Note: the PDK is modified. The flow below ran on ASAP7 with modified .lib files, in which the cells' delays, pin capacitances and power were randomly rescaled. The results are therefore not those of the original ASAP7. The other PDK files (.lef, .gds, wire RC) are unchanged.

[config.mk]
export PLATFORM = asap7
export DESIGN_NAME = i2s_tx_master
export DESIGN_NICKNAME = d
export VERILOG_FILES = /design/src/rtl/i2s_tx_master.sv
export SDC_FILE = /design/constraint.sdc
export NUM_CORES = 1
export LEC_CHECK = 0
export ABC_AREA = 1
export BUFFER_PORTS_ARGS = -buffer_cell BUFx4_ASAP7_75t_R
export CORE_UTILIZATION = 55
export CORNER = TC
export DETAILED_ROUTE_END_ITERATION = 6
export PLACE_DENSITY_LB_ADDON = 0.1
export SLEW_MARGIN = 15
export SYNTH_ARGS = -nofsm -noshare
export SYNTH_HDL_FRONTEND = slang
export SYNTH_SLANG_ARGS = --single-unit
export TC_NLDM_LIB_FILES = /design/modified/asap7sc7p5t_AO_RVT_TT_nldm_211120.lib /design/modified/asap7sc7p5t_INVBUF_RVT_TT_nldm_220122.lib /design/modified/asap7sc7p5t_OA_RVT_TT_nldm_211120.lib /design/modified/asap7sc7p5t_SIMPLE_RVT_TT_nldm_211120.lib /design/modified/asap7sc7p5t_SEQ_RVT_TT_nldm_220123.lib
[constraint.sdc]
# times in ps, capacitances in fF
create_clock -name clk -period 1550 [get_ports clk]
set_input_delay 465 -clock clk [delete_from_list [all_inputs] [get_ports clk]]
set_output_delay 465 -clock clk [all_outputs]
set_load 2 [all_outputs]
[src/rtl/i2s_tx_master.sv]
// I2S / left-justified master transmitter: SCK and WS generation, a stereo
// sample FIFO with valid/ready input, and a frame shift register feeding sd_out.
module i2s_tx_master #(
  parameter int DATA_W     = 16,
  parameter int SLOT_W     = 32,
  parameter int CLK_DIV    = 2,
  parameter int FIFO_DEPTH = 4
) (
  input  logic                               clk,
  input  logic                               reset,
  input  logic                               enable,
  input  logic                               mode,
  input  logic                               s_valid,
  output logic                               s_ready,
  input  logic [2*DATA_W-1:0]                s_data,
  input  logic                               underrun_clr,
  output logic                               underrun,
  output logic [$clog2(FIFO_DEPTH+1)-1:0]    fifo_level,
  output logic                               busy,
  output logic                               SCK,
  output logic                               WS,
  output logic                               sd_out
);

  localparam int AW = $clog2(FIFO_DEPTH);
  localparam int LW = $clog2(FIFO_DEPTH + 1);
  localparam int FW = 2 * SLOT_W;
  localparam int CW = $clog2(FW);
  localparam int DW = (CLK_DIV > 1) ? $clog2(CLK_DIV) : 1;
  localparam logic [CW-1:0] LAST_BIT = CW'(FW - 1);
  localparam logic [CW-1:0] SLOT_BIT = CW'(SLOT_W);
  localparam logic [DW-1:0] DIV_LAST = DW'(CLK_DIV - 1);
  localparam logic [LW-1:0] FULL_LVL = LW'(FIFO_DEPTH);

  typedef enum logic {IDLE, RUN} state_t;

  logic [2*DATA_W-1:0] mem [FIFO_DEPTH];

  state_t        state_q, state_d;
  logic          mode_q, mode_d;
  logic [DW-1:0] div_q, div_d;
  logic          sck_q, sck_d;
  logic          ws_q, ws_d;
  logic          sd_q, sd_d;
  logic [CW-1:0] bit_cnt_q, bit_cnt_d;
  logic [FW-1:0] shift_q, shift_d;
  logic          busy_q, busy_d;
  logic          underrun_q, underrun_d;
  logic [AW-1:0] wr_ptr_q, wr_ptr_d;
  logic [AW-1:0] rd_ptr_q, rd_ptr_d;
  logic [LW-1:0] level_q, level_d;

  logic          push, pop, load;
  logic [CW-1:0] nxt_cnt;
  logic [FW-1:0] frame_word;

  assign s_ready = reset && (level_q != FULL_LVL);
  assign push    = s_valid && s_ready;
  assign nxt_cnt = bit_cnt_q + CW'(1);

  // An empty FIFO yields a silent frame rather than stale data.
  always_comb begin
    frame_word = '0;
    if (level_q != '0) begin
      frame_word[FW-1 -: DATA_W]     = mem[rd_ptr_q][2*DATA_W-1 -: DATA_W];
      frame_word[SLOT_W-1 -: DATA_W] = mem[rd_ptr_q][DATA_W-1:0];
    end
  end

  always_comb begin
    state_d   = state_q;
    mode_d    = mode_q;
    div_d     = div_q;
    sck_d     = sck_q;
    ws_d      = ws_q;
    sd_d      = sd_q;
    bit_cnt_d = bit_cnt_q;
    shift_d   = shift_q;
    busy_d    = busy_q;
    load      = 1'b0;
    case (state_q)
      IDLE: begin
        div_d     = '0;
        sck_d     = 1'b0;
        ws_d      = 1'b0;
        sd_d      = 1'b0;
        bit_cnt_d = '0;
        busy_d    = 1'b0;
        if (enable) begin
          state_d = RUN;
          mode_d  = mode;
          busy_d  = 1'b1;
          load    = 1'b1;
          shift_d = frame_word;
          sd_d    = mode ? frame_word[FW-1] : 1'b0;
        end
      end
      RUN: begin
        if (div_q == DIV_LAST) begin
          div_d = '0;
          sck_d = !sck_q;
          if (sck_q) begin
            if (bit_cnt_q == LAST_BIT) begin
              bit_cnt_d = '0;
              ws_d      = 1'b0;
              if (!enable) begin
                state_d = IDLE;
                busy_d  = 1'b0;
                sd_d    = 1'b0;
              end else begin
                load    = 1'b1;
                shift_d = frame_word;
                // I2S: the previous frame's last bit spills into this first SCK.
                sd_d    = mode_q ? frame_word[FW-1] : shift_q[FW-1];
              end
            end else begin
              bit_cnt_d = nxt_cnt;
              ws_d      = (nxt_cnt >= SLOT_BIT);
              shift_d   = {shift_q[FW-2:0], 1'b0};
              sd_d      = mode_q ? shift_q[FW-2] : shift_q[FW-1];
            end
          end
        end else begin
          div_d = div_q + DW'(1);
        end
      end
      default: state_d = IDLE;
    endcase

    pop        = load && (level_q != '0);
    wr_ptr_d   = wr_ptr_q + AW'(push);
    rd_ptr_d   = rd_ptr_q + AW'(pop);
    level_d    = level_q + LW'(push) - LW'(pop);
    underrun_d = (load && (level_q == '0)) ? 1'b1 :
                 (underrun_clr ? 1'b0 : underrun_q);
  end

  always_ff @(posedge clk or negedge reset) begin
    if (!reset) begin
      state_q    <= IDLE;
      mode_q     <= 1'b0;
      div_q      <= '0;
      sck_q      <= 1'b0;
      ws_q       <= 1'b0;
      sd_q       <= 1'b0;
      bit_cnt_q  <= '0;
      shift_q    <= '0;
      busy_q     <= 1'b0;
      underrun_q <= 1'b0;
      wr_ptr_q   <= '0;
      rd_ptr_q   <= '0;
      level_q    <= '0;
    end else begin
      state_q    <= state_d;
      mode_q     <= mode_d;
      div_q      <= div_d;
      sck_q      <= sck_d;
      ws_q       <= ws_d;
      sd_q       <= sd_d;
      bit_cnt_q  <= bit_cnt_d;
      shift_q    <= shift_d;
      busy_q     <= busy_d;
      underrun_q <= underrun_d;
      wr_ptr_q   <= wr_ptr_d;
      rd_ptr_q   <= rd_ptr_d;
      level_q    <= level_d;
    end
  end

  always_ff @(posedge clk) begin
    if (push) mem[wr_ptr_q] <= s_data;
  end

  assign underrun   = underrun_q;
  assign fifo_level = level_q;
  assign busy       = busy_q;
  assign SCK        = sck_q;
  assign WS         = ws_q;
  assign sd_out     = sd_q;

endmodule

[asap7_excerpts/config.mk]
# Excerpt of asap7/config.mk
# A value set with ?= is a default, which the design's own settings replace.
export DONT_USE_CELLS          = *x1p*_ASAP7* *xp*_ASAP7*
export DONT_USE_CELLS          += SDF* ICG*
export IO_PLACER_H             ?= M4
export IO_PLACER_V             ?= M5
export PLACE_DENSITY ?= 0.60
export MIN_ROUTING_LAYER       ?= M2
export MIN_CLK_ROUTING_LAYER   ?= M4
export MAX_ROUTING_LAYER       ?= M7
[asap7_excerpts/tech.lef]
# Excerpt of asap7/lef/asap7_tech_1x_201209.lef
LAYER M2
  TYPE ROUTING ;
  DIRECTION HORIZONTAL ;
  WIDTH 0.018 ;
  PITCH 0.045 0.036 ;
END M2
LAYER M3
  TYPE ROUTING ;
  DIRECTION VERTICAL ;
  PITCH 0.036 ;
  WIDTH 0.018 ;
END M3
LAYER M4
  TYPE ROUTING ;
  DIRECTION HORIZONTAL ;
  PITCH 0.048 ;
  WIDTH 0.024 ;
END M4
LAYER M5
  TYPE ROUTING ;
  DIRECTION VERTICAL ;
  PITCH 0.048 ;
  WIDTH 0.024 ;
END M5
LAYER M6
  TYPE ROUTING ;
  DIRECTION HORIZONTAL ;
  PITCH 0.064 ;
  WIDTH 0.032 ;
END M6
LAYER M7
  TYPE ROUTING ;
  DIRECTION VERTICAL ;
  PITCH 0.064 ;
  WIDTH 0.032 ;
  TYPE ROUTING ;
  DIRECTION VERTICAL ;
END M7
# Excerpt of asap7/lef/asap7sc7p5t_28_R_1x_220121a.lef
SITE asap7sc7p5t
  CLASS CORE ;
  SIZE 0.054 BY 0.270 ;
END asap7sc7p5t
[asap7_excerpts/setRC.tcl]
# Excerpt of asap7/setRC.tcl
# Resistance in kohm and capacitance in fF, per um of wire. Final timing uses extracted values instead.
set_layer_rc -layer M2 -resistance 4.62311E-02 -capacitance 1.84542E-01
set_layer_rc -layer M3 -resistance 3.63251E-02 -capacitance 1.53955E-01
set_layer_rc -layer M4 -resistance 2.03083E-02 -capacitance 1.89434E-01
set_layer_rc -layer M5 -resistance 1.93005E-02 -capacitance 1.71593E-01
set_layer_rc -layer M6 -resistance 1.18619E-02 -capacitance 1.76146E-01
set_layer_rc -layer M7 -resistance 1.25311E-02 -capacitance 1.47030E-01
set_wire_rc -signal -resistance 3.23151E-02 -capacitance 1.73323E-01
set_wire_rc -clock -resistance 5.13971E-02 -capacitance 1.44549E-01
[asap7_excerpts/modified/cells.lib]
/* modified .lib: these are not the original PDK's values */
/* An excerpt, not the whole library; the values are the modified ones that the flow read. It holds,
   for a selection of cell families, the type with the most instances after synthesis (run 1). It
   also covers part of the worst setup path after layout (run 1). Delay tables are given for some
   arcs of that path, cut to the rows and columns near its slews and loads. Of an arc's conditions,
   only those that set its delay on the path are kept. The other tables are samples, cut to their
   first index points. Units and nominal conditions, the same in each file, are given once. Other
   cells, attributes and tables are omitted. */
/* /design/modified/asap7sc7p5t_AO_RVT_TT_nldm_211120.lib (modified) */
library (asap7sc7p5t_AO_RVT_TT_nldm_211120) {
  delay_model : table_lookup;
  capacitive_load_unit (1,ff);
  leakage_power_unit : "1pW";
  time_unit : "1ps";
  voltage_unit : "1V";
  nom_voltage : 0.7;
  lu_table_template (delay_template_7x7_x1) {
    variable_1 : input_net_transition;
    variable_2 : total_output_net_capacitance;
  }
  power_lut_template (power_template_7x7_x1) {
    variable_1 : input_transition_time;
    variable_2 : total_output_net_capacitance;
  }
  cell (AO21x1_ASAP7_75t_R) {
    area : 0.08748;
    leakage_power () {
      value : 95.8531;
    }
    pin (Y) {
      direction : output;
      function : "(A1 * A2) + (B)";
      internal_power () {
        related_pin : "B";
        when : "(!A1 * !A2)";
        rise_power (power_template_7x7_x1) {
          index_1 ("5, 10, 20");
          index_2 ("0.72, 1.44");
          values ( \
            "0.143522, 0.149279", \
            "0.137615, 0.143047", \
            "0.131827, 0.136405" \
          );
        }
      }
    }
    pin (A1) {
      direction : input;
      capacitance : 0.650549;
      rise_capacitance : 0.650549;
      fall_capacitance : 0.64055;
    }
    pin (A2) {
      direction : input;
      capacitance : 0.666923;
      rise_capacitance : 0.666923;
      fall_capacitance : 0.666444;
    }
    pin (B) {
      direction : input;
      capacitance : 0.667762;
      rise_capacitance : 0.660477;
      fall_capacitance : 0.667762;
    }
  }
  cell (AOI21x1_ASAP7_75t_R) {
    area : 0.11664;
    pin (Y) {
      direction : output;
      function : "(!A1 * !B) + (!A2 * !B)";
      timing () {
        related_pin : "B";
        timing_sense : negative_unate;
        timing_type : combinational;
        when : "(A1 * !A2)";
        cell_rise (delay_template_7x7_x1) {
          index_1 ("20, 40, 80");
          index_2 ("1.44, 2.88, 5.76");
          values ( \
            "24.5546, 32.2898, 47.7044", \
            "31.9105, 41.2191, 56.8625", \
            "41.6257, 54.1664, 74.1806" \
          );
        }
      }
    }
    pin (A1) {
      direction : input;
      capacitance : 1.30165;
      rise_capacitance : 1.28563;
      fall_capacitance : 1.30165;
    }
    pin (A2) {
      direction : input;
      capacitance : 1.12705;
      rise_capacitance : 1.12705;
      fall_capacitance : 1.12608;
    }
    pin (B) {
      direction : input;
      capacitance : 1.32721;
      rise_capacitance : 1.32721;
      fall_capacitance : 1.32491;
    }
  }
}
/* /design/modified/asap7sc7p5t_INVBUF_RVT_TT_nldm_220122.lib (modified) */
library (asap7sc7p5t_INVBUF_RVT_TT_nldm_211120) {
  lu_table_template (delay_template_7x7_x1) {
    variable_1 : input_net_transition;
    variable_2 : total_output_net_capacitance;
  }
  cell (BUFx2_ASAP7_75t_R) {
    area : 0.0729;
    leakage_power () {
      value : 106.412;
    }
    pin (Y) {
      direction : output;
      function : "A";
    }
    pin (A) {
      direction : input;
      capacitance : 0.662506;
      rise_capacitance : 0.662506;
      fall_capacitance : 0.662445;
    }
  }
  cell (BUFx4_ASAP7_75t_R) {
    area : 0.10206;
    pin (Y) {
      direction : output;
      function : "A";
      timing () {
        related_pin : "A";
        timing_sense : positive_unate;
        timing_type : combinational;
        cell_rise (delay_template_7x7_x1) {
          index_1 ("5, 10, 20, 40, 80");
          index_2 ("2.88, 5.76, 11.52, 23.04, 46.08, 92.16");
          values ( \
            "27.7977, 32.2727, 39.9075, 53.8847, 81.0198, 134.886", \
            "29.7283, 34.3999, 41.9267, 55.9172, 83.073, 136.91", \
            "33.9032, 38.3589, 45.9794, 59.9716, 87.1022, 140.948", \
            "41.6644, 46.1207, 53.7758, 67.6688, 94.7119, 148.383", \
            "53.4326, 58.1133, 65.8847, 79.8617, 106.751, 160.58" \
          );
        }
      }
    }
    pin (A) {
      direction : input;
      capacitance : 0.668051;
      rise_capacitance : 0.668051;
      fall_capacitance : 0.667857;
    }
  }
  cell (INVx1_ASAP7_75t_R) {
    area : 0.04374;
    leakage_power () {
      value : 33.2532;
    }
    pin (Y) {
      direction : output;
      function : "!A";
      timing () {
        related_pin : "A";
        timing_sense : negative_unate;
        timing_type : combinational;
        cell_fall (delay_template_7x7_x1) {
          index_1 ("80, 160, 320");
          index_2 ("0.72, 1.44");
          values ( \
            "29.1606, 39.8461", \
            "37.8311, 52.4814", \
            "48.0604, 68.0382" \
          );
        }
      }
    }
    pin (A) {
      direction : input;
      capacitance : 0.644725;
      rise_capacitance : 0.644725;
      fall_capacitance : 0.644433;
    }
  }
}
/* /design/modified/asap7sc7p5t_OA_RVT_TT_nldm_211120.lib (modified) */
library (asap7sc7p5t_OA_RVT_TT_nldm_211120) {
  lu_table_template (delay_template_7x7_x1) {
    variable_1 : input_net_transition;
    variable_2 : total_output_net_capacitance;
  }
  cell (OA21x2_ASAP7_75t_R) {
    area : 0.10206;
    leakage_power () {
      value : 115.584;
    }
    pin (Y) {
      direction : output;
      function : "(A1 * B) + (A2 * B)";
      timing () {
        related_pin : "A1";
        timing_sense : positive_unate;
        timing_type : combinational;
        cell_rise (delay_template_7x7_x1) {
          index_1 ("5, 10");
          index_2 ("1.44, 2.88");
          values ( \
            "35.549, 41.7645", \
            "38.1122, 44.3235" \
          );
        }
      }
    }
    pin (A1) {
      direction : input;
      capacitance : 0.504762;
      rise_capacitance : 0.497902;
      fall_capacitance : 0.504762;
    }
    pin (A2) {
      direction : input;
      capacitance : 0.532251;
      rise_capacitance : 0.531371;
      fall_capacitance : 0.532251;
    }
    pin (B) {
      direction : input;
      capacitance : 0.521115;
      rise_capacitance : 0.521115;
      fall_capacitance : 0.514251;
    }
  }
}
/* /design/modified/asap7sc7p5t_SIMPLE_RVT_TT_nldm_211120.lib (modified) */
library (asap7sc7p5t_SIMPLE_RVT_TT_nldm_211120) {
  lu_table_template (delay_template_7x7_x1) {
    variable_1 : input_net_transition;
    variable_2 : total_output_net_capacitance;
  }
  power_lut_template (power_template_7x7_x1) {
    variable_1 : input_transition_time;
    variable_2 : total_output_net_capacitance;
  }
  cell (AND3x1_ASAP7_75t_R) {
    area : 0.08748;
    leakage_power () {
      value : 55.418;
    }
    pin (Y) {
      direction : output;
      function : "(A * B * C)";
      timing () {
        related_pin : "A";
        timing_sense : positive_unate;
        timing_type : combinational;
        cell_rise (delay_template_7x7_x1) {
          index_1 ("5, 10, 20");
          index_2 ("0.72, 1.44");
          values ( \
            "26.2838, 30.8227", \
            "27.8388, 32.4344", \
            "31.2781, 35.7416" \
          );
        }
      }
    }
    pin (A) {
      direction : input;
      capacitance : 0.660526;
      rise_capacitance : 0.659794;
      fall_capacitance : 0.660526;
    }
    pin (B) {
      direction : input;
      capacitance : 0.619377;
      rise_capacitance : 0.619377;
      fall_capacitance : 0.606033;
    }
    pin (C) {
      direction : input;
      capacitance : 0.618565;
      rise_capacitance : 0.618565;
      fall_capacitance : 0.60399;
    }
  }
  cell (FAx1_ASAP7_75t_R) {
    area : 0.20412;
    leakage_power () {
      value : 144.289;
    }
    pin (CON) {
      direction : output;
      function : "(!A * !B) + (!A * !CI) + (!B * !CI)";
      timing () {
        related_pin : "A";
        timing_sense : negative_unate;
        timing_type : combinational;
        cell_rise (delay_template_7x7_x1) {
          index_1 ("5, 10, 20");
          index_2 ("0.72, 1.44, 2.88");
          values ( \
            "30.1154, 38.9496, 56.5215", \
            "32.6239, 41.5425, 59.0928", \
            "37.1126, 46.02, 63.6402" \
          );
        }
      }
    }
    pin (SN) {
      direction : output;
      function : "(A * B * !CI) + (A * !B * CI) + (!A * B * CI) + (!A * !B * !CI)";
    }
    pin (A) {
      direction : input;
      capacitance : 1.95485;
      rise_capacitance : 1.95092;
      fall_capacitance : 1.95485;
    }
    pin (B) {
      direction : input;
      capacitance : 2.13648;
      rise_capacitance : 2.13557;
      fall_capacitance : 2.13648;
    }
    pin (CI) {
      direction : input;
      capacitance : 1.59907;
      rise_capacitance : 1.59676;
      fall_capacitance : 1.59907;
    }
  }
  cell (NAND2x1_ASAP7_75t_R) {
    area : 0.08748;
    leakage_power () {
      value : 38.3189;
    }
    pin (Y) {
      direction : output;
      function : "(!A) + (!B)";
      timing () {
        related_pin : "A";
        timing_sense : negative_unate;
        timing_type : combinational;
        cell_rise (delay_template_7x7_x1) {
          index_1 ("5, 10");
          index_2 ("0.72, 1.44");
          values ( \
            "15.1506, 19.4783", \
            "17.655, 22.1248" \
          );
        }
      }
      internal_power () {
        related_pin : "B";
        rise_power (power_template_7x7_x1) {
          index_1 ("5, 10, 20");
          index_2 ("0.72, 1.44");
          values ( \
            "0.288904, 0.300396", \
            "0.277538, 0.286542", \
            "0.266294, 0.273145" \
          );
        }
      }
    }
    pin (A) {
      direction : input;
      capacitance : 1.18822;
      rise_capacitance : 1.18822;
      fall_capacitance : 1.14477;
    }
    pin (B) {
      direction : input;
      capacitance : 1.1884;
      rise_capacitance : 1.18661;
      fall_capacitance : 1.1884;
    }
  }
  cell (NOR2x1_ASAP7_75t_R) {
    area : 0.08748;
    leakage_power () {
      value : 51.6996;
    }
    pin (Y) {
      direction : output;
      function : "(!A * !B)";
      timing () {
        related_pin : "A";
        timing_sense : negative_unate;
        timing_type : combinational;
        cell_rise (delay_template_7x7_x1) {
          index_1 ("5, 10, 20");
          index_2 ("0.72, 1.44, 2.88");
          values ( \
            "11.6802, 15.211, 22.1669", \
            "13.5724, 17.1312, 24.1233", \
            "16.5768, 20.5368, 27.5664" \
          );
        }
      }
    }
    pin (A) {
      direction : input;
      capacitance : 1.26171;
      rise_capacitance : 1.21432;
      fall_capacitance : 1.26171;
    }
    pin (B) {
      direction : input;
      capacitance : 1.28165;
      rise_capacitance : 1.28165;
      fall_capacitance : 1.27853;
    }
  }
  cell (OR3x1_ASAP7_75t_R) {
    area : 0.08748;
    leakage_power () {
      value : 70.1384;
    }
    pin (Y) {
      direction : output;
      function : "(A) + (B) + (C)";
      timing () {
        related_pin : "A";
        timing_sense : positive_unate;
        timing_type : combinational;
        cell_rise (delay_template_7x7_x1) {
          index_1 ("5, 10, 20");
          index_2 ("0.72, 1.44");
          values ( \
            "17.9613, 22.0927", \
            "20.2235, 24.3471", \
            "24.1048, 28.2384" \
          );
        }
      }
    }
    pin (A) {
      direction : input;
      capacitance : 0.668405;
      rise_capacitance : 0.668405;
      fall_capacitance : 0.666036;
    }
    pin (B) {
      direction : input;
      capacitance : 0.62496;
      rise_capacitance : 0.61217;
      fall_capacitance : 0.62496;
    }
    pin (C) {
      direction : input;
      capacitance : 0.625283;
      rise_capacitance : 0.611299;
      fall_capacitance : 0.625283;
    }
  }
  cell (TIEHIx1_ASAP7_75t_R) {
    area : 0.04374;
    leakage_power () {
      value : 0.333197;
    }
    pin (H) {
      direction : output;
      function : "1";
    }
  }
  cell (XOR2x2_ASAP7_75t_R) {
    area : 0.16038;
    leakage_power () {
      value : 114.862;
    }
    pin (Y) {
      direction : output;
      function : "(A * !B) + (!A * B)";
      timing () {
        related_pin : "A";
        timing_sense : positive_unate;
        timing_type : combinational;
        when : "!B";
        cell_rise (delay_template_7x7_x1) {
          index_1 ("5, 10, 20");
          index_2 ("1.44, 2.88");
          values ( \
            "33.3721, 39.0319", \
            "35.1197, 40.7756", \
            "38.3602, 43.9897" \
          );
        }
      }
    }
    pin (A) {
      direction : input;
      capacitance : 1.16025;
      rise_capacitance : 1.05733;
      fall_capacitance : 1.16025;
    }
    pin (B) {
      direction : input;
      capacitance : 1.22476;
      rise_capacitance : 1.22476;
      fall_capacitance : 1.21506;
    }
  }
}
/* /design/modified/asap7sc7p5t_SEQ_RVT_TT_nldm_220123.lib (modified) */
library (asap7sc7p5t_SEQ_RVT_TT_nldm_220123) {
  lu_table_template (delay_template_7x7) {
    variable_1 : input_net_transition;
    variable_2 : total_output_net_capacitance;
  }
  power_lut_template (passive_power_template_7x1) {
    variable_1 : input_transition_time;
  }
  cell (DFFHQNx1_ASAP7_75t_R) {
    area : 0.2916;
    leakage_power () {
      value : 179.195;
    }
    pin (QN) {
      direction : output;
      function : "IQN";
      timing () {
        related_pin : "CLK";
        timing_sense : non_unate;
        timing_type : rising_edge;
        cell_rise (delay_template_7x7) {
          index_1 ("5, 10");
          index_2 ("0.72, 1.44");
          values ( \
            "71.735, 79.1905", \
            "74.3753, 81.8392" \
          );
        }
      }
    }
    pin (CLK) {
      direction : input;
      capacitance : 0.626652;
      rise_capacitance : 0.626296;
      fall_capacitance : 0.626652;
      internal_power () {
        when : "(!D * !QN)";
        fall_power (passive_power_template_7x1) {
          index_1 ("5, 10");
          values ( \
            "0.608267, 0.604629" \
          );
        }
      }
    }
    pin (D) {
      direction : input;
      capacitance : 0.737645;
      rise_capacitance : 0.737645;
      fall_capacitance : 0.733532;
    }
    ff (IQN,IQNN) {
      clocked_on : "CLK";
      next_state : "!D";
    }
  }
}
(results with the modified .lib)
## Word level (Yosys, flattened, before mapping)

Memories as Yosys holds them, arrays and structs flattened.
Cells that the tools add are included.

| storage, ports and cells | value |
|---|---|
| register bits after elaboration | 85 |
| latch bits | 0 |
| RAM bits | 128 |
| memory bits (read-only) | 0 |
| bits of input ports | 38 |
| output and inout port bits | 9 |
| word-level logic and storage cells | 85 |
| memories | 1 |

| operators by class | value |
|---|---|
| add/subtract/negate cells | 6 |
| multiply operators | 0 |
| divide/modulo/power cells | 0 |
| magnitude comparators | 1 |
| equal/unequal tests | 6 |
| shift operators | 0 |
| mux-type cells | 46 |
| bitwise gates (word level) | 1 |
| reductions and logical operators | 11 |

Memory list:

| memory | words | width | read ports | clocked after memory_dff | wr ports | RTL line | text |
|---|---|---|---|---|---|---|---|
| mem | 4 | 32 | 1 | 0 | 1 | 37 | `logic [2*DATA_W-1:0] mem [FIFO_DEPTH];` |

Operators with widths:

| kind | count |
|---|---|
| two-way mux 64 bit | 4 |
| one-hot mux 64 bit (2 select lines) | 1 |
| two-way mux 16 bit | 2 |
| two-way mux 1 bit | 28 |
| two-way mux 6 bit | 3 |
| one-hot mux 1 bit (2 select lines) | 7 |
| one-hot mux 6 bit (2 select lines) | 1 |
| adder 6 x 1 -> 6 bit, second input constant | 1 |
| == test 6 bit, second input constant | 1 |
| greater-or-equal comparator 6 bit, second input constant | 1 |
| != test 2 x 1 -> 1 bit, second input constant | 3 |
| adder 2 x 1 -> 2 bit | 2 |
| logical AND 1 bit | 4 |
| AND reduction 2 bit | 2 |
| AND reduction 4 bit | 1 |
| adder 3 x 1 -> 3 bit | 1 |
| logical NOT 3 bit | 1 |
| != test 3 bit, second input constant | 1 |
| nonzero test 3 bit | 1 |
| subtractor 3 x 1 -> 3 bit | 1 |
| != test 2 bit, second input constant | 1 |
| nonzero test 2 bit | 1 |
| adder 1 bit, second input constant | 1 |
| logical NOT 1 bit | 1 |
| inverter 1 bit | 1 |

## Longest topological paths before layout

Gate-level depths: netlist (run 1).

| logic depth | value |
|---|---|
| word-level depth | 8 |
| depth in mapped cells | 9 |

## Worst setup path before layout (run 1)

No wires, ideal clock.

| path | value |
|---|---|
| path kind | input -> output |
| from | input port reset |
| to | output port s_ready |
| data arrival time | 511.9 ps |
| setup slack | 573.1 ps |
| stages | 2 |
| path through | INVx1 -> AOI21x1 |

| between the ends | value |
|---|---|
| longest elaborated chain between the ends | 1 |

Ends and longest elaborated chain:

| item | RTL line | text |
|---|---|---|
| start: declaration | 10 | `input logic reset,` |
| logical AND 1 bit | 57 | `assign s_ready = reset && (level_q != FULL_LVL);` |
| end: declaration | 14 | `output logic s_ready,` |

Every way passes these cells.

## Final worst setup path (run 1)

Same ends and word-level chain as after synthesis.

## Cells and area after synthesis (run 1), for the excerpt's cell types

Instances and area:

| library cell | count | total area (um^2) |
|---|---|---|
| AO21x1 | 168 | 14.697 |
| INVx1 | 151 | 6.605 |
| NAND2x1 | 133 | 11.635 |
| DFFHQNx1 | 128 | 37.325 |
| AND3x1 | 109 | 9.535 |
| AOI21x1 | 104 | 12.131 |
| OA21x2 | 66 | 6.736 |
| BUFx2 | 64 | 4.666 |
| NOR2x1 | 12 | 1.050 |
| XOR2x2 | 6 | 0.962 |
| FAx1 | 1 | 0.204 |
| OR3x1 | 1 | 0.087 |
| TIEHIx1 | 1 | 0.044 |
| other types (15) | 186 | 43.259 |
| all cells | 1,130 | 148.935 |

## Cell delays on the worst setup path of the routed design (run 1)

With extracted wires. A load is pins plus wire; the timer also models wire resistance, so a delay can differ from the table's value at that load.

| start of the path | value |
|---|---|
| path kind | input -> output |
| arrival at the input port | 465.0 ps |

Arcs:

| library cell | pins | edge in and out | wire delay to the input (ps) | slew at the input (ps) | load (fF) | cell delay (ps) |
|---|---|---|---|---|---|---|
| BUFx4 | A to Y | rise to rise | 0.0 | 0.1 | 47.29 | 71.8 |
| INVx1 | A to Y | rise to fall | 5.2 | 143.4 | 1.41 | 49.2 |
| AOI21x1 | B to Y | fall to rise | 0.1 | 60.3 | 2.89 | 47.8 |
| BUFx4 | A to Y | rise to rise | 0.1 | 58.0 | 2.19 | 45.8 |

| end of the path | value |
|---|---|
| data arrival time | 685.3 ps |
| data required time | 1,085.0 ps |
| setup slack | 399.7 ps |

(results with the modified .lib)
==> results of run 1 <==
[power by group through the flow]
| stage | sequential [uW] | combinational [uW] | clock, uW |
|---|---|---|---|
| 3_3_place_gp | 272 | 218 | 0 |
| 3_5_place_dp | 272 | 219 | 0 |
| 6_report | 266 | 220 | 132 |
| 5_1_grt | 269 | 230 | 138 |
| 2_1_floorplan | 270 | 201 | 0 |
| 4_1_cts | 266 | 220 | 133 |
[cell usage in the layout, fill, tap and decap left out, types with 3 or more instances in the layout]
master       count
NOR2x1          12
NAND2x2          3
INVx4            3
AND2x2          38
XOR2x2           6
INVx3            4
TIEHIx1         84
AOI21x1        104
OA21x2          66
INVx1          158
BUFx3           15
BUFx4f           4
AND3x1         109
NAND2x1        133
NOR2x2           3
DFFHQNx1       128
AO21x1         166
BUFx4           51
AO22x1          31
BUFx8           22
DFFASRHQNx1     84
[registers in the layout (all words and copies together), names as in the netlist]
register	flops
mem	128
shift_q	64
bit_cnt_q	5
fifo_level	3
rd_ptr_q	2
wr_ptr_q	2
SCK	1
WS	1
busy	1
div_q	1
mode_q	1
sd_out	1
state_q	1
underrun	1
[metal layers]
layer | global-route usage (%) | wire [microns] | share of wire [%]
M7 | 0 | 0 | 0
M2 | 24.8 | 1140 | 41
M5 | 1.81 | 69 | 2.5
M3 | 19.9 | 1320 | 48
M6 | 0 | 0 | 0
M4 | 1.80 | 228 | 8.3
[area by class of cell]
class                      instances  area, sq um  area share, %
tie                               84         3.67           2.27
timing repair buffer              63         6.30           3.90
tap                              120         3.50           2.17
clock inverter                    13        0.642          0.397
multi-input combinational        682         66.3           41.1
clock buffer                      33         4.97           3.08
sequential                       212         69.2           42.8
inverter                         154         6.94           4.30
[path summary, 6_finish.rpt]
check / startpoint / end / slack [ps] / cells past startpoint
hold reg to reg: bit_cnt_q[3]$_DFFE_PN0P_ / bit_cnt_q[3]$_DFFE_PN0P_ / 95 / 1
min in group asynchronous: reset / SCK$_DFFE_PN0P_ / 348 / 1
hold / removal: bit_cnt_q[3]$_DFFE_PN0P_ / bit_cnt_q[3]$_DFFE_PN0P_ / 95 / 1
setup / recovery: reset / s_ready / 400 / 4
max in group asynchronous: reset / shift_q[63]$_DFFE_PN0P_ / 1010 / 2
setup reg to reg: bit_cnt_q[1]$_DFFE_PN0P_ / shift_q[21]$_DFFE_PN0P_ / 808 / 8
[worst max-delay path: stages]
cell and delay [ps]:
BUFx4 72, INVx1 49, AOI21x1 48, BUFx4 46
[kinds of logic after synthesis]
kind of cell    count (synthesis)  synth area share, %
compound gates                373                 25.6
simple gates                  302                 18.1
buf+inv                       235                 9.03
flops                         212                 46.4
xor+xnor                        6                0.646
fa+ha+maj                       1                0.137
other cells                     1               0.0294
[per-stage QoR]
| step | hold slack, ps | std cells | setup WS, ps |
|---|---|---|---|
| detailed placement | 97.2 | 1315 | 391 |
| floorplan | 93.9 | 1213 | 573 |
| finish | 95.2 | 1361 | 400 |
| global placement | 96.2 | 1315 | 394 |
| global route | 99.4 | 1361 | 380 |
| CTS | 96.3 | 1361 | 395 |
==> flow_summary.yaml, run 1 <==
status:
  status: "complete, no violations"
route:
  wl_per_cell_microns: 2.02
  vias_per_cell: 7.18
  dr.pass1.iters: 3
  drt_iter0_markers: 173
  detail-route-antenna-nets: 0
  vias: 9774
  drcViolationCount: 0
  routed_wl_mm: 2.76
pwr:
  finalPower_uw: 618
  p_leak_uw: 0.0906
  clkPwrFrac_pct: 21.3
  combPwrFrac_pct: 35.6
  p_per_area_nw_per_um2: 3830
  vdd_drop_max_uv: 1860
  pwr-share-seq_pct: 43.0
  switching_share_pct: 31.7
  switchingPower_uw: 196
  power.internal_uw: 422
die:
  coreArea_sq_um: 266
  die_y_microns: 18.5
  initial_core_util_pct: 56.0
  ios: 47
  die-area_sq_um: 341
  rows: 60
  die_w_microns: 18.5
placement:
  gp_congestion: 0.533
  dp_hpwl_mm: 1.60
  io_buffers: 46
  place_area_sq_um: 156
setup_path:
  end_kind: "output pin"
  criticalPathCategory: "in2out"
  cp_max_fo: 43
  crit_arrival_ps: 685
  critPathRequiredTime_ps: 1085
  worst_setup_path_start_kind: "input port"
clocking:
  cts_tree: "built"
  hold_buffers: 0
  cts-buffers-inserted: 25
  root_buffer: "BUFx4"
  postCtsSetupRepairBufs: 0
  clockBufferDepth: 3
  cts_resized: 0
  htree_levels: 1
  path_clk_slew_ps: 21
  clkLatencyLatePin_ps: 124
  cts.sinks: 212
timing:
  setup_tns_ps: 0
  rsz0062_at_grt: "no"
  worst_slew_pin_slew_ps: 269
  fmax_mhz: 869
  slew_viol_final: 0
  finalSetupViolCount: 0
  slew_headroom_pct: 15.8
  finalCriticalPeriod_ps: 1150
  hold_violations: 0
  finalClockSkew_ps: 10.6
  period_share_pct: 74.2
final_layout:
  n_antenna_cell: 0
  drive_above_1_share_pct: 18.0
  syn_to_final_growth_pct: 8.44
  layout.nets: 1261
  fillers: 1466
  fin_area_sq_um: 162
  fin_util_pct: 60.7
job:
  max-cap-violations: 0
yosys:
  synth.avg_cell_area_sq_um: 0.132
  synth-async-reset-ratio_pct: 39.6
  synth_seq_cells: 212
  synth.most_common_cell: "AO21x1"
  syn-cell-area_sq_um: 149
  synth-warning-count: 1
  yosysTopAreaCellShare_pct: 25.1
  syn_inst: 1130
  synth-main-ff-cell: "DFFHQNx1"
  synthTopCellsByArea: "DFFHQNx1, DFFASRHQNx1, AO21x1"
  synth_area_leader_cell: "DFFHQNx1"
  synthTopCellsByCount: "AO21x1, INVx1, NAND2x1, DFFHQNx1, AND3x1"
  ys_seq_area_share_pct: 46.4
  yosysUniqueCellTypes: 28
global_route:
  grt_remaining_overflow: 0
  grt_pass1_vias: 9064
  grt_max_degree: 66
  grt_pass1_wl_mm: 4.52
  grtUsageTotal_pct: 9.87
min_path:
  hold_class: "reg2reg"
(Power assumes the default switching activity.)
==> run 2, diff against run 1 <==
- clock period: 1550 -> 1085 ps (I/O delays scaled with it)
(results with the modified .lib)
==> flow_summary.yaml, run 2 (synthesis results as in run 1) <==
status:
  status: "complete, no violations"
setup_path:
  cp_max_fo: 40
  r2r-end: "shift_q[57]$_DFFE_PN0P_"
  r2r_cells: 8
  crit_arrival_ps: 538
  criticalPathCategory: "in2out"
  end_kind: "output pin"
  crit_slowest_cell: "BUFx4"
  rrSetupSlack_ps: 457
  crit_path_frequent_cell: "BUFx4"
  rr_startpoint: "bit_cnt_q[1]$_DFFE_PN0P_"
  worst_setup_path_start_kind: "input port"
  slowest_delay_ps: 62
  critPathRequiredTime_ps: 760
  crit_chain: "BUFx4, INVx1, AOI21x1, BUFx4"
final_layout:
  final_cell_mix: "AO21x1, INVx1, NAND2x1"
  top_regs: "mem x128, shift_q x64, bit_cnt_q x5"
  fillers: 1461
  regMostFlops: "mem"
  finalNonFillerCells: 1363
  largest_reg_flops: 128
  multi_input_area_sq_um: 66.3
  seqCellArea_sq_um: 69.2
  syn_to_final_growth_pct: 8.76
  drive_above_1_share_pct: 17.9
  n_antenna_cell: 0
  layout.nets: 1266
  final_common_cell: "AO21x1"
  fin_area_sq_um: 162
global_route:
  grt_pass1_vias: 8875
  grt_max_degree: 65
  grtUsageTotal_pct: 9.46
  grt_remaining_overflow: 0
  grt_pass1_wl_mm: 4.33
timing:
  finalCriticalPeriod_ps: 864
  slew_viol_final: 0
  finalClockSkew_ps: 8.48
  worst_slew_pin_slew_ps: 239
  period_share_pct: 79.6
  setup_tns_ps: 0
  fmax_mhz: 1160
  finalSetupViolCount: 0
  slew_headroom_pct: 25.3
  hold_violations: 0
  rsz0062_at_grt: "no"
placement:
  place_area_sq_um: 156
  placed_cells: 1318
  io_buffers: 46
  gp_congestion: 0.541
  dp_hpwl_mm: 1.59
route:
  wl_per_cell_microns: 1.95
  routed_wl_mm: 2.65
  dr.pass1.iters: 4
  detail-route-antenna-nets: 0
  drcViolationCount: 0
  drt_iter0_markers: 230
  vias_per_cell: 7.13
  vias: 9713
die:
  coreArea_sq_um: 266
  die_w_microns: 18.5
  ios: 47
  rows: 60
  die-area_sq_um: 341
  die_y_microns: 18.5
  initial_core_util_pct: 56.0
pwr:
  p_per_area_nw_per_um2: 5390
  p_leak_uw: 0.0920
  finalPower_uw: 874
  vdd_drop_max_uv: 2650
min_path:
  worstHoldStart: "bit_cnt_q[3]$_DFFE_PN0P_"
  hold_class: "reg2reg"
  hold_end: "bit_cnt_q[3]$_DFFE_PN0P_"
  holdPathStages: 1
clocking:
  root_buffer: "BUFx4"
  path_clk_slew_ps: 21
  cts.sinks: 212
  cts-buffers-inserted: 25
  hold_buffers: 0
  cts_resized: 0
  clkLatencyLatePin_ps: 121
  cts_tree: "built"
  htree_levels: 1
  clockBufferDepth: 3
  postCtsSetupRepairBufs: 0
job:
  max-cap-violations: 0
## run 2: cell count changes in the layout (fill, tap and decap cells not counted), sizes merged
cell  change
INV       +2
## run 2: per-layer routing
metal | routed length, microns | vias to the layer above | global-route usage [%] | part of all wire [%]
M1 | - | 3796 | - | -
M2 | 1060 | 5426 | 22.9 | 40
M3 | 1310 | 430 | 19.7 | 49
M4 | 211 | 61 | 1.79 | 8.0
M5 | 69 | 0 | 1.78 | 2.6
M6 | 0 | 0 | 0 | 0
M7 | 0 | - | 0 | 0
## run 2: layout make-up
type                    instances  area share, %
flip-flops and latches        212           42.7
multi-input cells             682           40.9
repair buffers                 68           4.41
inverters                     154           4.28
clock buffers                  28           2.82
tie cells                      84           2.27
well taps                     120           2.16
clock inverters                15          0.423
## run 2: how the worst max path moves through the flow
stage               startpoint                      end  slack, ps
detailed placement       reset                  s_ready        216
CTS                      reset                  s_ready        216
floorplan               enable  fifo_level[1]$_DFF_PN0_        365
global placement         reset                  s_ready        214
finish                   reset                  s_ready        221
global route             reset                  s_ready        195
## run 2: critical path, delay by kind of cell
kind                   cells  cell delay, ps
AO/OA/AOI/OAI              1              48
buffers and inverters      3             157
## run 2: where the power goes
| part | switching, uW | internal (uW) | total, uW |
|---|---|---|---|
| logic | 140 | 174 | 314 |
| clock network | 96.1 | 83.8 | 180 |
| registers | 40.9 | 339 | 380 |
| total | 277 | 597 | 874 |
## run 2: stage by stage
stage	hold slack, ps	utilization [%]	setup WS, ps
floorplan	93.9	-	365
CTS	97.6	60.7	216
global placement	96.9	58.7	214
global route	100	60.9	195
detailed placement	97.0	58.7	216
finish	96.5	60.9	221
==> run 3, diff against run 2 <==
- ABC_AREA: 1 -> 0
- clock period: 1085 -> 861 ps (I/O delays scaled with it)
(results with the modified .lib)
==> flow_summary.yaml, run 3 <==
setup_path:
  crit_chain: "NAND2x1, OA21x2, BUFx4"
  rr_startpoint: "state_q$_DFF_PN0_"
  worst_setup_path_start_kind: "flip-flop"
  crit_slowest_cell: "DFFASRHQNx1"
  cp_max_fo: 5
  crit_start: "fifo_level[1]$_DFF_PN0_"
  critPathRequiredTime_ps: 603
  path_depth: 3
  crit_buf_inv: 1
  end_kind: "output pin"
  slowest_delay_ps: 135
  cpLargestDelayFamily: "flip-flops"
  rrSetupSlack_ps: 213
  crit_arrival_ps: 396
  r2r-end: "shift_q[28]$_DFFE_PN0P_"
  criticalPathCategory: "reg2out"
  critPathCapture: "s_ready"
  r2r_cells: 6
timing:
  fmax_mhz: 1530
  finalSetupViolCount: 0
  setup_tns_ps: 0
  rsz0062_at_grt: "no"
  finalClockSkew_ps: 10.2
  slew_viol_final: 0
  period_share_pct: 75.9
  worst_slack_ps: 207
  slew_headroom_pct: 18.0
  finalCriticalPeriod_ps: 654
  hold_violations: 0
  worst_slew_pin_slew_ps: 262
  holdWs_ps: 89.9
placement:
  io_buffers: 46
  dp_hpwl_mm: 1.42
  gp_congestion: 0.543
  place_area_sq_um: 146
  dp_slack_ps: 167
die:
  initial_core_util_pct: 56.0
  coreArea_sq_um: 248
  rows: 58
  die_y_microns: 17.9
  die_w_microns: 17.9
  ios: 47
  die-area_sq_um: 320
min_path:
  hold_class: "reg2reg"
route:
  wl_m4_microns: 162
  routed_wl_mm: 2.32
  vias: 8674
  drcViolationCount: 0
  wirelength_m2_mm: 1.01
  routed-wl-m3_mm: 1.08
  detail-route-antenna-nets: 0
  vias_per_cell: 7.31
  drt_iter0_markers: 218
  wl_per_cell_microns: 1.96
  dr.pass1.iters: 4
final_layout:
  regMostFlops: "mem"
  top_regs: "mem x128, shift_q x64, bit_cnt_q x5"
  n_antenna_cell: 0
  largest_reg_flops: 128
  final_common_cell: "AO21x1"
  syn_to_final_growth_pct: 9.38
  drive_above_1_share_pct: 21.8
  fin_util_pct: 61.3
  final_cell_mix: "AO21x1, DFFHQNx1, NOR2x1"
  fin_area_sq_um: 152
  layout.nets: 1091
yosys:
  synth_area_leader_cell: "DFFHQNx1"
  synthAdderAreaFrac_pct: 0.147
  synth_comb_area_leader: "compound AO/OA/AOI/OAI gates"
  synthTopCellsByCount: "AO21x1, DFFHQNx1, NOR2x1, DFFASRHQNx1, INVx1"
  synth-warning-count: 1
  synth_seq_cells: 212
  synthTopCellsByArea: "DFFHQNx1, DFFASRHQNx1, AO21x1"
  synth-async-reset-ratio_pct: 39.6
  yosysTopAreaCellShare_pct: 26.9
  synth_compound_area_share_pct: 26.6
  synth-main-ff-cell: "DFFHQNx1"
  synth.avg_cell_area_sq_um: 0.145
  synth.most_common_cell: "AO21x1"
  ys_seq_area_share_pct: 49.8
  synthXorXnorAreaFrac_pct: 1.16
  synthSimpleGateAreaFrac_pct: 15.1
  yosysUniqueCellTypes: 32
  syn_inst: 955
  syn-cell-area_sq_um: 139
clocking:
  htree_levels: 1
  postCtsSetupRepairBufs: 0
  root_buffer: "BUFx4"
  cts.sinks: 212
  clockBufferDepth: 3
  cts-buffers-inserted: 25
  hold_buffers: 0
  cts_resized: 0
  path_clk_slew_ps: 22
  clkLatencyLatePin_ps: 122
  cts_tree: "built"
status:
  status: "complete, no violations"
pwr:
  p_leak_uw: 0.0890
  p_per_area_nw_per_um2: 7260
  vdd_drop_max_uv: 2380
global_route:
  grt_pass1_vias: 7894
  grt_max_degree: 85
  grt_pass1_wl_mm: 3.86
  grt_remaining_overflow: 0
  grtUsageTotal_pct: 8.90
job:
  max-cap-violations: 0
==> run 3: routing by layer <==
| layer | vias up | share of wire, % | track usage (%) |
|---|---|---|---|
| M1 | 3384 | - | - |
| M4 | 65 | 7.0 | 1.69 |
| M6 | 0 | 0 | 0 |
| M3 | 368 | 46 | 17.2 |
| M2 | 4857 | 44 | 23.0 |
| M7 | - | 0 | 0 |
| M5 | 0 | 3.0 | 1.89 |
==> run 3: area by class of cell <==
class / count / area [sq um]
inverter: 82 / 3.63
sequential: 212 / 69.2
tap: 116 / 3.38
fill: 1331 / 95.9
clock inverter: 19 / 1.12
clock buffer: 27 / 4.39
tie: 84 / 3.67
multi-input combinational: 582 / 59.8
timing repair buffer: 65 / 6.71
==> run 3: cell families (layout without fill, tap and decap cells) <==
logic type | after synthesis | after routing
compound gates | 338 | 338
xor+xnor | 10 | 10
fa+ha+maj | 1 | 1
buf+inv | 160 | 193
flops | 212 | 212
other cells | 1 | 84
simple gates | 233 | 233
==> run 3: how the worst min path moves through the flow <==
| stage | slack, ps | end | startpoint | cells past startpoint |
|---|---|---|---|---|
| finish | 90 | shift_q[49]$_DFFE_PN0P_ | shift_q[49]$_DFFE_PN0P_ | 1 |
| global route | 91 | shift_q[61]$_DFFE_PN0P_ | shift_q[61]$_DFFE_PN0P_ | 1 |
| CTS | 90 | shift_q[59]$_DFFE_PN0P_ | shift_q[59]$_DFFE_PN0P_ | 1 |
| detailed placement | 91 | shift_q[18]$_DFFE_PN0P_ | shift_q[18]$_DFFE_PN0P_ | 1 |
| global placement | 91 | shift_q[59]$_DFFE_PN0P_ | shift_q[59]$_DFFE_PN0P_ | 1 |
| floorplan | 88 | shift_q[25]$_DFFE_PN0P_ | shift_q[25]$_DFFE_PN0P_ | 1 |
==> run 3: through the flow <==
stage               power (uW)  cells
floorplan                  848   1038
global placement           878   1141
detailed placement         881   1141
CTS                       1110   1187
global route              1140   1187
finish                    1100   1187
==> run 3: power by group <==
group          switching [uW]  total (uW)  internal, uW
combinational             141         330           190
sequential               75.0         540           464
clock                     127         232           104
total                     343        1100           759
